**config.mk**
```make
export PLATFORM = asap7
export DESIGN_NAME = result_monitor_flat
export DESIGN_NICKNAME = d
export VERILOG_FILES = /design/src/rtl/result_monitor_if.sv /design/src/rtl/result_monitor.sv /design/src/flat_wrapper.sv
export SDC_FILE = /design/constraint.sdc
export NUM_CORES = 1
export LEC_CHECK = 0
export ABC_AREA = 1
export BUFFER_PORTS_ARGS = -buffer_cell BUFx2_ASAP7_75t_R
export CAP_MARGIN = 20
export CORE_UTILIZATION = 55
export CORNER = WC
export DETAILED_ROUTE_END_ITERATION = 8
export HOLD_SLACK_MARGIN = 5.0
export PLACE_DENSITY = 0.76
export SYNTH_ARGS = -nofsm -noshare
export SYNTH_HDL_FRONTEND = slang
export SYNTH_SLANG_ARGS = --single-unit
export TNS_END_PERCENT = 1
```
**constraint.sdc**
```tcl
# times in ps, capacitances in fF
create_clock -name clk -period 950 [get_ports clk]
set_clock_uncertainty 20 [all_clocks]
set_input_delay 95 -clock clk [delete_from_list [all_inputs] [get_ports clk]]
set_output_delay 95 -clock clk [all_outputs]
set_load 0.5 [all_outputs]
```
**src/rtl/result_monitor_if.sv**
```systemverilog
// Result monitor bus: run/enable/pass flags in,
// qualified pass, sticky failures and heartbeat out.
interface result_monitor_if #(
  parameter int NUM_CH    = 2,
  parameter int ERR_CNT_W = 16
);
  logic                 run;
  logic                 enable;
  logic [NUM_CH-1:0]    pass_in;
  logic                 pass_out;
  logic                 valid_out;
  logic [NUM_CH-1:0]    fail_mask;
  logic [ERR_CNT_W-1:0] err_count;
  logic                 hb_out;

  modport master (
    output run, enable, pass_in,
    input  pass_out, valid_out, fail_mask,
    input  err_count, hb_out
  );

  modport slave (
    input  run, enable, pass_in,
    output pass_out, valid_out, fail_mask,
    output err_count, hb_out
  );
endinterface

```
**src/rtl/result_monitor.sv**
```systemverilog
// Downstream checker for the BRAM power-test pair:
// masks pipeline fill, latches sticky failures, drives heartbeat.
module result_monitor #(
  parameter int NUM_CH        = 2,
  parameter int SETTLE_CYCLES = 16,
  parameter int ERR_CNT_W     = 16,
  parameter int HB_DIV_LOG2   = 24
) (
  input  logic           clk,
  input  logic           rst,
  result_monitor_if.slave bus
);

  localparam int SET_W =
    (SETTLE_CYCLES > 1) ? $clog2(SETTLE_CYCLES) : 1;

  typedef enum logic [1:0] {
    S_IDLE,
    S_SETTLE,
    S_MON,
    S_STOP
  } state_t;

  state_t                 state_q, state_d;
  logic [SET_W-1:0]       set_cnt_q, set_cnt_d;
  logic [HB_DIV_LOG2-1:0] hb_cnt_q, hb_cnt_d;
  logic                   hb_q, hb_d;
  logic [NUM_CH-1:0]      fail_q, fail_d;
  logic [ERR_CNT_W-1:0]   err_q, err_d;
  logic                   valid_q, valid_d;
  logic                   pass_q, pass_d;
  logic                   hbo_q, hbo_d;

  // State and result registers; enable=0 leaves every _d equal to _q
  always_ff @(posedge clk or posedge rst) begin
    if (rst) begin
      state_q   <= S_IDLE;
      set_cnt_q <= '0;
      hb_cnt_q  <= '0;
      hb_q      <= 1'b0;
      fail_q    <= '0;
      err_q     <= '0;
      valid_q   <= 1'b0;
      pass_q    <= 1'b0;
      hbo_q     <= 1'b0;
    end else begin
      state_q   <= state_d;
      set_cnt_q <= set_cnt_d;
      hb_cnt_q  <= hb_cnt_d;
      hb_q      <= hb_d;
      fail_q    <= fail_d;
      err_q     <= err_d;
      valid_q   <= valid_d;
      pass_q    <= pass_d;
      hbo_q     <= hbo_d;
    end
  end

  // Next-state, sampling and output qualification
  always_comb begin
    state_d   = state_q;
    set_cnt_d = set_cnt_q;
    hb_cnt_d  = hb_cnt_q;
    hb_d      = hb_q;
    fail_d    = fail_q;
    err_d     = err_q;
    valid_d   = valid_q;
    if (bus.enable) begin
      unique case (state_q)
        S_IDLE, S_STOP: begin
          if (bus.run) begin
            state_d   = S_SETTLE;
            set_cnt_d = '0;
            hb_cnt_d  = '0;
            hb_d      = 1'b0;
            fail_d    = '0;
            err_d     = '0;
            valid_d   = 1'b0;
          end
        end
        S_SETTLE: begin
          if (!bus.run) begin
            state_d   = S_IDLE;
            set_cnt_d = '0;
          end else begin
            set_cnt_d = set_cnt_q + 1'b1;
            if (set_cnt_q == SET_W'(SETTLE_CYCLES - 1))
              state_d = S_MON;
          end
        end
        S_MON: begin
          hb_cnt_d = hb_cnt_q + 1'b1;
          if (&hb_cnt_q)
            hb_d = ~hb_q;
          if (bus.run) begin
            valid_d = 1'b1;
            fail_d  = fail_q | ~bus.pass_in;
            if (!(&bus.pass_in) && !(&err_q))
              err_d = err_q + 1'b1;
          end else begin
            state_d = S_STOP;
          end
        end
        default: state_d = S_IDLE;
      endcase
    end
    pass_d = valid_d & ~|fail_d;
    hbo_d  = ((state_d == S_MON) || (state_d == S_STOP))
           & (hb_d | (|fail_d));
  end

  assign bus.pass_out  = pass_q;
  assign bus.valid_out = valid_q;
  assign bus.fail_mask = fail_q;
  assign bus.err_count = err_q;
  assign bus.hb_out    = hbo_q;

endmodule

```
**src/flat_wrapper.sv**
```systemverilog
// flat-port wrapper written by rule: the top's interface ports become plain ports
module result_monitor_flat 
#(
  parameter int NUM_CH        = 2,
  parameter int SETTLE_CYCLES = 16,
  parameter int ERR_CNT_W     = 16,
  parameter int HB_DIV_LOG2   = 24
)
  (clk, rst, bus_run, bus_enable, bus_pass_in, bus_pass_out, bus_valid_out, bus_fail_mask, bus_err_count, bus_hb_out);
  result_monitor_if #(.NUM_CH(NUM_CH), .ERR_CNT_W(ERR_CNT_W)) bus_i ();
  input  logic clk;
  input  logic rst;
  input wire logic [$bits(bus_i.run)-1:0] bus_run;
  input wire logic [$bits(bus_i.enable)-1:0] bus_enable;
  input wire logic [$bits(bus_i.pass_in)-1:0] bus_pass_in;
  output wire logic [$bits(bus_i.pass_out)-1:0] bus_pass_out;
  output wire logic [$bits(bus_i.valid_out)-1:0] bus_valid_out;
  output wire logic [$bits(bus_i.fail_mask)-1:0] bus_fail_mask;
  output wire logic [$bits(bus_i.err_count)-1:0] bus_err_count;
  output wire logic [$bits(bus_i.hb_out)-1:0] bus_hb_out;
  assign bus_i.run = bus_run;
  assign bus_i.enable = bus_enable;
  assign bus_i.pass_in = bus_pass_in;
  assign bus_pass_out = bus_i.pass_out;
  assign bus_valid_out = bus_i.valid_out;
  assign bus_fail_mask = bus_i.fail_mask;
  assign bus_err_count = bus_i.err_count;
  assign bus_hb_out = bus_i.hb_out;
  result_monitor #(.NUM_CH(NUM_CH), .SETTLE_CYCLES(SETTLE_CYCLES), .ERR_CNT_W(ERR_CNT_W), .HB_DIV_LOG2(HB_DIV_LOG2)) u_core (.clk(clk), .rst(rst), .bus(bus_i));
endmodule
```
==> flow_summary.yaml, run 1 <==
status:
  status: "completed"
synthesis:
  synth.distinct_cells: 32
  yosysTopAreaCell: "DFFASRHQNx1"
  avgSynthCellArea_um2: 0.1298
  yosys_warnings: 1
  synth_area_leaders: "DFFASRHQNx1, OAI21x1, NOR2x1"
  synth-seq-area-share_pct: 40.29
  synthCells: 377
  netlist.area_leader.share_pct: 40.29
  ys_ff_latch: 52
  netlist_area_um2: 48.93
die:
  core_area_um2: 86.26
  start_util_pct: 56.73
  die_w_um: 11.43
  ioPinCount: 27
  num_rows: 34
  die-area_um2: 130.7
  die_y_um: 11.43
timing:
  max_slew_margin_pct: 18.09
  rsz0062_at_grt: "no"
  drv_slew: 0
  hold_viol: 0
  period_needed_ps: 627.9
  fin_setup_tns_ps: 0
  achievable-frequency_ghz: 1.593
  worst_pin_slew_ps: 262.1
  holdWs_ps: 21.03
  setup_viol: 0
  fin_crit_sh_pct: 66.10
clocking:
  cts_tree: "built"
  cts_buffers: 5
  cts_buffer_depth: 2
  cts_root_buffer: "BUFx2"
  cts_resized: 0
  insertion_delay_ps: 87
  cts.sink_count: 52
  holdBufCountCts: 0
  clk_pin_slew_ps: 70
  postCtsSetupBuffers: 0
  cts_htree_levels: 2
global_routing:
  grt_pass1_wl_um: 1378
  grt_max_degree: 33
  grt_usage_pct: 7.745
  grt_pass1_vias: 3079
  grt_overflow: 0
routing:
  drt-initial-drc-count: 80
  ant_nets: 0
  m4_length_um: 65
  drtPass1Iterations: 3
  via_per_inst: 6.312
  vias: 3276
  totalWireLength_um: 804
  post-route-drc-count: 0
  wl_m3_um: 400
  wirelength_m2_um: 324
  wl_per_cell_um: 1.549
worst_setup_path:
  crit_required_ps: 1016
  startpoint_type: "flip-flop"
  reg2reg_to: "u_core.bus.err_count[7]"
  crit_path_top_delay_cell: "AOI21x1"
  cp-startpoint: "u_core.state_q[0]"
  cpMostUsedCell: "INVx3"
  crit_arrival_ps: 694
  path_max_fanout: 16
  cpPeakStageDelay_ps: 123
  worstRegToRegCells: 9
  cp-end-kind: "flip-flop"
  r2r_slack_ps: 322
  crit_type: "reg -> reg"
  reg2reg_from: "u_core.state_q[0]"
  path_cells: "INVx3, AND2x4, NOR2x1, AO21x1, OR3x1, AOI21x1, NOR2x2, INVx3, OAI21x1"
finish:
  final_nets: 456
  layout-drive-gt1-share_pct: 17.52
  fill_cells: 487
  synthToLayoutAreaGrowth_pct: 11.95
  num_antenna_cells: 0
placed_design:
  place.port_buffers: 26
  place_congestion: 0.5564
  place_hpwl_um: 619.9
pwr:
  p_leak_nw: 552.5
  powerDensity_mw_per_mm2: 1806
  vdd_ir_drop_max_v: 0.0007940
worst_hold_path:
  holdPathStages: 3
  min_from: "bus_pass_in[1]"
  hold_end: "u_core.bus.fail_mask[1]"
  hp-class: "in -> reg"
flow_run:
  max_cap_viol_count: 0
-- routing by layer --
metal | part of all wire (%) | up-vias | global-route usage [%]
M1 | - | 1295 | -
M2 | 40 | 1824 | 18.17
M3 | 50 | 143 | 16.05
M4 | 8.1 | 14 | 1.833
M5 | 1.6 | 0 | 1.741
M6 | 0 | 0 | 0
M7 | 0 | - | 0
-- logic make-up after synthesis --
family	Yosys count	synth area share, %
buffers and inverters	84	8.850
XOR/XNOR	1	0.3278
AO/OA/AOI/OAI	91	21.19
flip-flops	52	40.29
other	1	0.08939
AND/OR/NAND/NOR	148	29.26
-- metrics by stage --
stage               instance area [um2]  setup WS (ps)  std cells   power (W)  util, %
floorplan                         51.16          429.1        428  0.00007261        -
global placement                  54.09          332.7        511  0.00007561    62.71
detailed placement                54.09          326.2        511  0.00007605    62.71
CTS                               54.78          320.2        519  0.00009965    63.51
global route                      54.78          297.7        519   0.0001030    63.51
finish                            54.78          322.1        519  0.00009890    63.51
-- synthesized netlist by cell type (all sizes together) --
| library cell | count |
|---|---|
| BUF | 14 |
| NOR3 | 3 |
| AOI22 | 2 |
| TIEHI | 1 |
| AND3 | 30 |
| OR2 | 1 |
| OA211 | 2 |
| NAND3 | 10 |
| NOR2 | 47 |
| OA21 | 10 |
| AO21 | 14 |
| INV | 70 |
| AND4 | 3 |
| DFFASRHQN | 52 |
| AOI211 | 4 |
| XOR2 | 1 |
| AND2 | 19 |
| OR4 | 1 |
| OAI21 | 42 |
| OR3 | 4 |
| NAND2 | 30 |
| AO22 | 1 |
| AO32 | 1 |
| AOI21 | 15 |
-- registers in the layout (all words and copies together), names as in the netlist --
| register | flops |
|---|---|
| u_core.bus.hb_out | 1 |
| u_core.hb_cnt_q | 24 |
| u_core.bus.fail_mask | 2 |
| u_core.bus.pass_out | 1 |
| u_core.state_q | 2 |
| u_core.bus.valid_out | 1 |
| u_core.bus.err_count | 16 |
| u_core.hb_q | 1 |
| u_core.set_cnt_q | 4 |
-- how the worst max path moves through the flow --
stage	cells after the start	to
6_report	9	u_core.bus.err_count[7]
5_1_grt	9	u_core.bus.err_count[2]
4_1_cts	9	u_core.bus.err_count[1]
3_5_place_dp	9	u_core.bus.err_count[1]
3_3_place_gp	9	u_core.bus.err_count[6]
2_1_floorplan	10	u_core.bus.err_count[3]
-- worst max-delay path, delay by kind of cell (launching register included) --
kind,cells,cell delay [ps]
buf+inv,2,82
simple gates,4,179
compound gates,3,221
flops,1,123
-- report_power, final --
part	total, W	switching (W)	internal, W
Sequential	0.0000413	0.00000389	0.0000374
Combinational	0.0000337	0.0000212	0.0000120
Clock	0.0000239	0.0000153	0.00000860
-- final cells by class --
| cell class | count | area (um2) | area share, % |
|---|---|---|---|
| multi-input cells | 240 | 24.84 | 45.36 |
| inverters | 70 | 3.164 | 5.776 |
| flip-flops and latches | 52 | 19.71 | 35.99 |
| repair buffers | 29 | 2.114 | 3.859 |
| well taps | 68 | 1.983 | 3.620 |
| clock buffers | 8 | 0.6853 | 1.251 |
| tie cells | 52 | 2.274 | 4.152 |
-- layout by cell type, fill, tap and decap left out, drive strengths merged --
cell	Yosys	final
AND2	19	19
AND3	30	30
AND4	3	3
AO21	14	14
AO22	1	1
AO32	1	1
AOI21	15	15
AOI211	4	4
AOI22	2	2
BUF	14	37
DFFASRHQN	52	52
INV	70	70
NAND2	30	30
NAND3	10	10
NOR2	47	47
NOR3	3	3
OA21	10	10
OA211	2	2
OAI21	42	42
OR2	1	1
OR3	4	4
OR4	1	1
TIEHI	1	52
XOR2	1	1
Note: power is estimated with default switching activity, not from simulation.
==> inputs of run 2 (changes only) <==
--- a/config.mk
+++ b/config.mk
@@ -5,14 +5,14 @@
 export SDC_FILE = /design/constraint.sdc
 export NUM_CORES = 1
 export LEC_CHECK = 0
-export ABC_AREA = 1
+export ABC_AREA = 0
 export BUFFER_PORTS_ARGS = -buffer_cell BUFx2_ASAP7_75t_R
 export CAP_MARGIN = 20
-export CORE_UTILIZATION = 55
+export CORE_UTILIZATION = 54
 export CORNER = WC
 export DETAILED_ROUTE_END_ITERATION = 8
 export HOLD_SLACK_MARGIN = 5.0
-export PLACE_DENSITY = 0.76
+export PLACE_DENSITY = 0.78
 export SYNTH_ARGS = -nofsm -noshare
 export SYNTH_HDL_FRONTEND = slang
 export SYNTH_SLANG_ARGS = --single-unit
==> constraint.sdc (replaced) <==
# times in ps, capacitances in fF
create_clock -name clk -period 530 [get_ports clk]
set_clock_uncertainty 20 [all_clocks]
set_input_delay 53 -clock clk [delete_from_list [all_inputs] [get_ports clk]]
set_output_delay 53 -clock clk [all_outputs]
set_load 0.5 [all_outputs]
==> run 2 against run 1 <==
Net effect:
- combinational power is 24% lower
- first-iteration DRC count is 11% lower
- worst hold slack worse by 6.7 ps
- non-clock buffer count is 39 higher
- total power is 31% higher
- critical path depth is 3 lower
- final cell count is 11% lower
- area after synthesis is 14% lower
- flip-flop and latch count stayed put
==> flow_summary.yaml, run 2 <==
routing:
  wl_m3_um: 382
  post-route-drc-count: 0
  drt-initial-drc-count: 71
  totalWireLength_um: 713
  drtPass1Iterations: 2
  wl_per_cell_um: 1.537
  ant_nets: 0
  via_per_inst: 6.487
  wirelength_m2_um: 266
  m4_length_um: 49
  vias: 3010
pwr:
  p_leak_nw: 535.5
  power_w: 0.0001291
  powerDensity_mw_per_mm2: 2576
  vdd_ir_drop_max_v: 0.0008992
finish:
  largest_register_ffs: 24
  final_nets: 405
  layout-drive-gt1-share_pct: 31.25
  num_antenna_cells: 0
  layout_common_cells: "BUFx2, DFFASRHQNx1, TIEHIx1"
  fin_cells: 464
  layout_commonest_cell: "BUFx2"
  synthToLayoutAreaGrowth_pct: 18.97
  top_register: "u_core.hb_cnt_q"
die:
  die_y_um: 10.83
  die_w_um: 10.83
  ioPinCount: 27
  die-area_um2: 117.3
  core_area_um2: 76.05
  start_util_pct: 55.39
  num_rows: 32
synthesis:
  async_reset_ff_share_pct: 100.0
  netlist.area_leader.share_pct: 46.80
  synth_common_cells: "DFFASRHQNx1, INVx1, AO21x1"
  synthCells: 293
  netlist_area_um2: 42.12
  yosysMostFrequentCell: "DFFASRHQNx1"
  avgSynthCellArea_um2: 0.1438
  ys_ff_latch: 52
  synth_area_leaders: "DFFASRHQNx1, OAI21x1, AO21x1"
  synth.distinct_cells: 34
  synth-seq-area-share_pct: 46.80
  yosys_warnings: 1
  synth-main-ff-cell: "DFFASRHQNx1"
  yosysTopAreaCell: "DFFASRHQNx1"
timing:
  fin_crit_sh_pct: 99.36
  hold_viol: 0
  setup_viol: 0
  rsz0062_at_grt: "yes"
  max_slew_margin_pct: 29.69
  drv_slew: 0
  period_needed_ps: 526.6
  achievable-frequency_ghz: 1.899
  worst_pin_slew_ps: 225.0
worst_setup_path:
  critPathTopFamily: "simple AND/OR/NAND/NOR gates"
  path_cells: "OR4x1, OR5x1, OR4x1, OR5x1, XOR2x2, AND2x2"
  reg2reg_from: "u_core.hb_cnt_q[3]"
  crit_cells: 6
  cp-startpoint: "u_core.hb_cnt_q[3]"
  cp-end-kind: "flip-flop"
  worstRegToRegCells: 6
  path_max_fanout: 3
  crit_arrival_ps: 568
  r2r_slack_ps: 3
  crit_required_ps: 572
  path_buf_inv: 0
  crit_type: "reg -> reg"
  reg2reg_to: "u_core.hb_cnt_q[14]"
  crit_path_end: "u_core.hb_cnt_q[14]"
  crit_path_top_delay_cell: "DFFASRHQNx1"
  startpoint_type: "flip-flop"
  cpPeakStageDelay_ps: 107
global_routing:
  grt_overflow: 0
  grt_pass1_vias: 2820
  grt_max_degree: 34
  grt_pass1_wl_um: 1225
  grt_usage_pct: 7.569
clocking:
  postCtsSetupBuffers: 0
  cts_root_buffer: "BUFx2"
  clk_pin_slew_ps: 71
  insertion_delay_ps: 87
  cts_resized: 0
  cts_buffer_depth: 2
  cts.sink_count: 52
  cts_htree_levels: 2
  cts_tree: "built"
  cts_buffers: 5
flow_run:
  max_cap_viol_count: 0
placed_design:
  place_hpwl_um: 527.3
  place_congestion: 0.5285
  placed_cells: 448
  place.port_buffers: 26
status:
  status: "completed"
worst_hold_path:
  hp-class: "in -> reg"
## run 2: kinds of logic after synthesis
logic type / share of synthesized area (%)
fa+ha+maj: 0.6231
compound gates: 16.55
other cells: 0.1038
xor+xnor: 4.188
simple gates: 23.61
buf+inv: 8.134
flops: 46.80
## run 2: layout make-up
cell class | instances | area [um2]
clock buffer | 7 | 0.6415
clock inverter | 1 | 0.07290
fill | 419 | 25.94
inverter | 36 | 1.589
multi-input combinational | 184 | 18.94
sequential | 52 | 19.71
tap | 64 | 1.866
tie | 52 | 2.274
timing repair buffer | 68 | 5.016
## run 2: per-layer routing
metal  track usage, %  up-vias  part of all wire, %
M7                  0        -                    0
M6                  0        0                    0
M5              1.806        0                  2.1
M4              1.939       19                  6.9
M3              16.33      144                   54
M2              16.70     1682                   37
M1                  -     1165                    -
## run 2: how the worst min path moves through the flow
stage	start	to	slack [ps]	cells past startpoint
after floorplan	bus_pass_in[1]	u_core.bus.fail_mask[1]	24	1
after global placement	bus_pass_in[1]	u_core.bus.fail_mask[1]	52	2
final	bus_pass_in[0]	u_core.bus.fail_mask[0]	14	5
after detailed placement	bus_pass_in[1]	u_core.bus.fail_mask[1]	51	2
after global routing	bus_pass_in[0]	u_core.bus.fail_mask[0]	11	5
after CTS	bus_pass_in[1]	u_core.bus.fail_mask[1]	15	5
## run 2: per-stage QoR
step	worst slack, ps	hold WS [ps]	TNS (ps)	cell area, um2	utilization, %
6_report	3.409	14.29	0	50.11	65.89
3_3_place_gp	0.8361	51.71	0	48.81	64.19
5_1_grt	-4.456	10.56	-6.657	50.11	65.89
2_1_floorplan	-32.88	23.99	-348.9	44.35	-
3_5_place_dp	-4.188	51.36	-4.188	48.81	64.19
4_1_cts	3.699	14.58	0	50.11	65.89
## run 2: report_power, final
group	switching (W)	internal [W]	leakage, nW
registers	0.00000273	0.0000567	95.1
clock network	0.0000278	0.0000160	11.0
logic	0.0000145	0.0000108	429
total	0.0000451	0.0000835	536
## run 2: repair_timing
item                       4_1_cts  5_1_grt
pin swaps                        4        0
hold endpoints to repair        39        0
setup endpoints to repair        1        3
hold buffers                     8        0
## run 2: worst reg2reg max path, delay by kind of cell, from the launching register on
| kind | cells | stage delay, ps |
|---|---|---|
| AND/OR/NAND/NOR | 5 | 320 |
| flip-flops | 1 | 107 |
| XOR/XNOR | 1 | 57 |
==> inputs of run 3 (changes only) <==
--- a/config.mk
+++ b/config.mk
@@ -10,6 +10,7 @@
 export CAP_MARGIN = 20
 export CORE_UTILIZATION = 54
 export CORNER = WC
+export CTS_BUF_LIST = BUFx8_ASAP7_75t_R BUFx16f_ASAP7_75t_R
 export DETAILED_ROUTE_END_ITERATION = 8
 export HOLD_SLACK_MARGIN = 5.0
 export PLACE_DENSITY = 0.78
==> run 3 against run 2 <==
Net effect:
- setup slack better by 4.1 ps
- wire length is 0.14% lower
- worst hold slack better by 4.2 ps
- non-clock buffer count decreased by 5
- clock power up 26%
- cell area hardly changed
- largest cell class unchanged
- register-to-register slack improved by 4 ps
- critical path depth unchanged
- highest routed layer unchanged
==> flow_summary.yaml, run 3 (synthesis gave the netlist of run 2 again) <==
status:
  status: "completed"
timing:
  achievable-frequency_ghz: 1.914
  drv_slew: 0
  fin_setup_tns_ps: 0
  holdWs_ps: 18.52
  worst_slack_ps: 7.539
  rsz0062_at_grt: "yes"
  period_needed_ps: 522.5
  hold_viol: 0
  max_slew_margin_pct: 28.88
  fin_crit_sh_pct: 98.58
  setup_viol: 0
  worst_pin_slew_ps: 227.6
pwr:
  p_int_w: 0.00009404
  p_comb_share_pct: 17.9
  powerDensity_mw_per_mm2: 2805
  p_clk_share_pct: 39.5
  p_leak_nw: 537.1
  p_switching_w: 0.00004592
  swShare_pct: 32.68
  vdd_ir_drop_max_v: 0.001091
  pwr-share-seq_pct: 42.7
global_routing:
  grt_overflow: 0
  grt_usage_pct: 7.581
  grt_max_degree: 34
  grt_pass1_wl_um: 1230
  grt_pass1_vias: 2833
placed_design:
  place_hpwl_um: 527.3
  placed_cells: 448
  dp_slack_ps: -4.188
  place_congestion: 0.5285
  place.port_buffers: 26
finish:
  final_nets: 400
  top_register: "u_core.hb_cnt_q"
  layout_common_cells: "BUFx2, DFFASRHQNx1, TIEHIx1"
  regArea_um2: 19.71
  fill_cells: 414
  multi_input_area_um2: 18.94
  num_antenna_cells: 0
  fin_cells: 459
  layout-drive-gt1-share_pct: 30.13
  synthToLayoutAreaGrowth_pct: 18.90
  final_util_pct: 65.86
  largest_register_ffs: 24
  layout_commonest_cell: "BUFx2"
clocking:
  cts_buffer_depth: 2
  postCtsSetupBuffers: 0
  clk_pin_slew_ps: 28
  insertion_delay_ps: 70
  cts_tree: "built"
  cts_buffers: 5
  cts_resized: 0
  cts.sink_count: 52
  cts_htree_levels: 2
  cts_root_buffer: "BUFx8"
worst_setup_path:
  startpoint_type: "flip-flop"
  crit_type: "reg -> reg"
  crit_required_ps: 552
  crit_arrival_ps: 544
  cp-end-kind: "flip-flop"
  path_max_fanout: 3
die:
  core_area_um2: 76.05
  ioPinCount: 27
  die_y_um: 10.83
  die_w_um: 10.83
  start_util_pct: 55.39
  num_rows: 32
  die-area_um2: 117.3
routing:
  post-route-drc-count: 0
  wl_per_cell_um: 1.551
  vias: 2991
  drtPass1Iterations: 3
  ant_nets: 0
  via_per_inst: 6.516
  totalWireLength_um: 712
  drt-initial-drc-count: 78
worst_hold_path:
  hp-class: "in -> async"
flow_run:
  max_cap_viol_count: 0
## run 3: per-stage QoR
step / power, W / cell area [um2]
global placement: 0.00008555 / 48.81
detailed placement: 0.00008605 / 48.81
floorplan: 0.00008112 / 44.35
global route: 0.0001448 / 50.08
finish: 0.0001405 / 50.08
CTS: 0.0001408 / 50.08
## run 3: worst max-delay path, stage by stage, from the launching register on
cell and delay [ps]:
DFFASRHQNx1 93, OR4x1 66, OR5x1 73, OR4x1 66, OR5x1 91, XOR2x2 57, AND2x2 29
## run 3: area by class of cell
cell class / instances / area share (%)
flip-flops and latches: 52 / 39.36
multi-input cells: 184 / 37.82
repair buffers: 63 / 9.287
tie cells: 52 / 4.541
well taps: 64 / 3.726
inverters: 36 / 3.173
clock buffers: 5 / 1.747
clock inverters: 3 / 0.3493
## run 3: power groups by stage
stage	clock (W)	sequential, W	combinational, W
2_1_floorplan	0	0.0000628	0.0000183
3_3_place_gp	0	0.0000612	0.0000243
3_5_place_dp	0	0.0000614	0.0000247
4_1_cts	0.0000558	0.0000600	0.0000250
5_1_grt	0.0000580	0.0000602	0.0000267
6_report	0.0000554	0.0000600	0.0000251
## run 3: layer usage
layer / vias to the layer above / wire length, um / track usage (%)
M3: 145 / 384 / 16.54
M4: 19 / 47 / 1.705
M1: 1155 / - / -
M7: - / 0 / 0
M5: 0 / 14 / 1.806
M2: 1672 / 265 / 16.73
M6: 0 / 0 / 0
## run 3: what timing repair did
item | in CTS | in global routing
pin swaps | 2 | 2
hold endpoints to repair | 2 | 0
setup endpoints to repair | 1 | 1
hold buffers | 3 | 0
## run 3: final timing paths
kind | from | endpoint | slack, ps | cells past startpoint
worst min register to register | u_core.bus.fail_mask[1] | u_core.bus.fail_mask[1] | 69 | 1
worst max register to register | u_core.hb_cnt_q[3] | u_core.hb_cnt_q[14] | 8 | 6
max in group asynchronous | rst | u_core.hb_cnt_q[3] | 326 | 3
min in group clk | bus_pass_in[1] | u_core.bus.fail_mask[1] | 21 | 4
worst max-delay path | u_core.hb_cnt_q[3] | u_core.hb_cnt_q[14] | 8 | 6
worst min-delay path | rst | u_core.hb_cnt_q[17] | 19 | 2
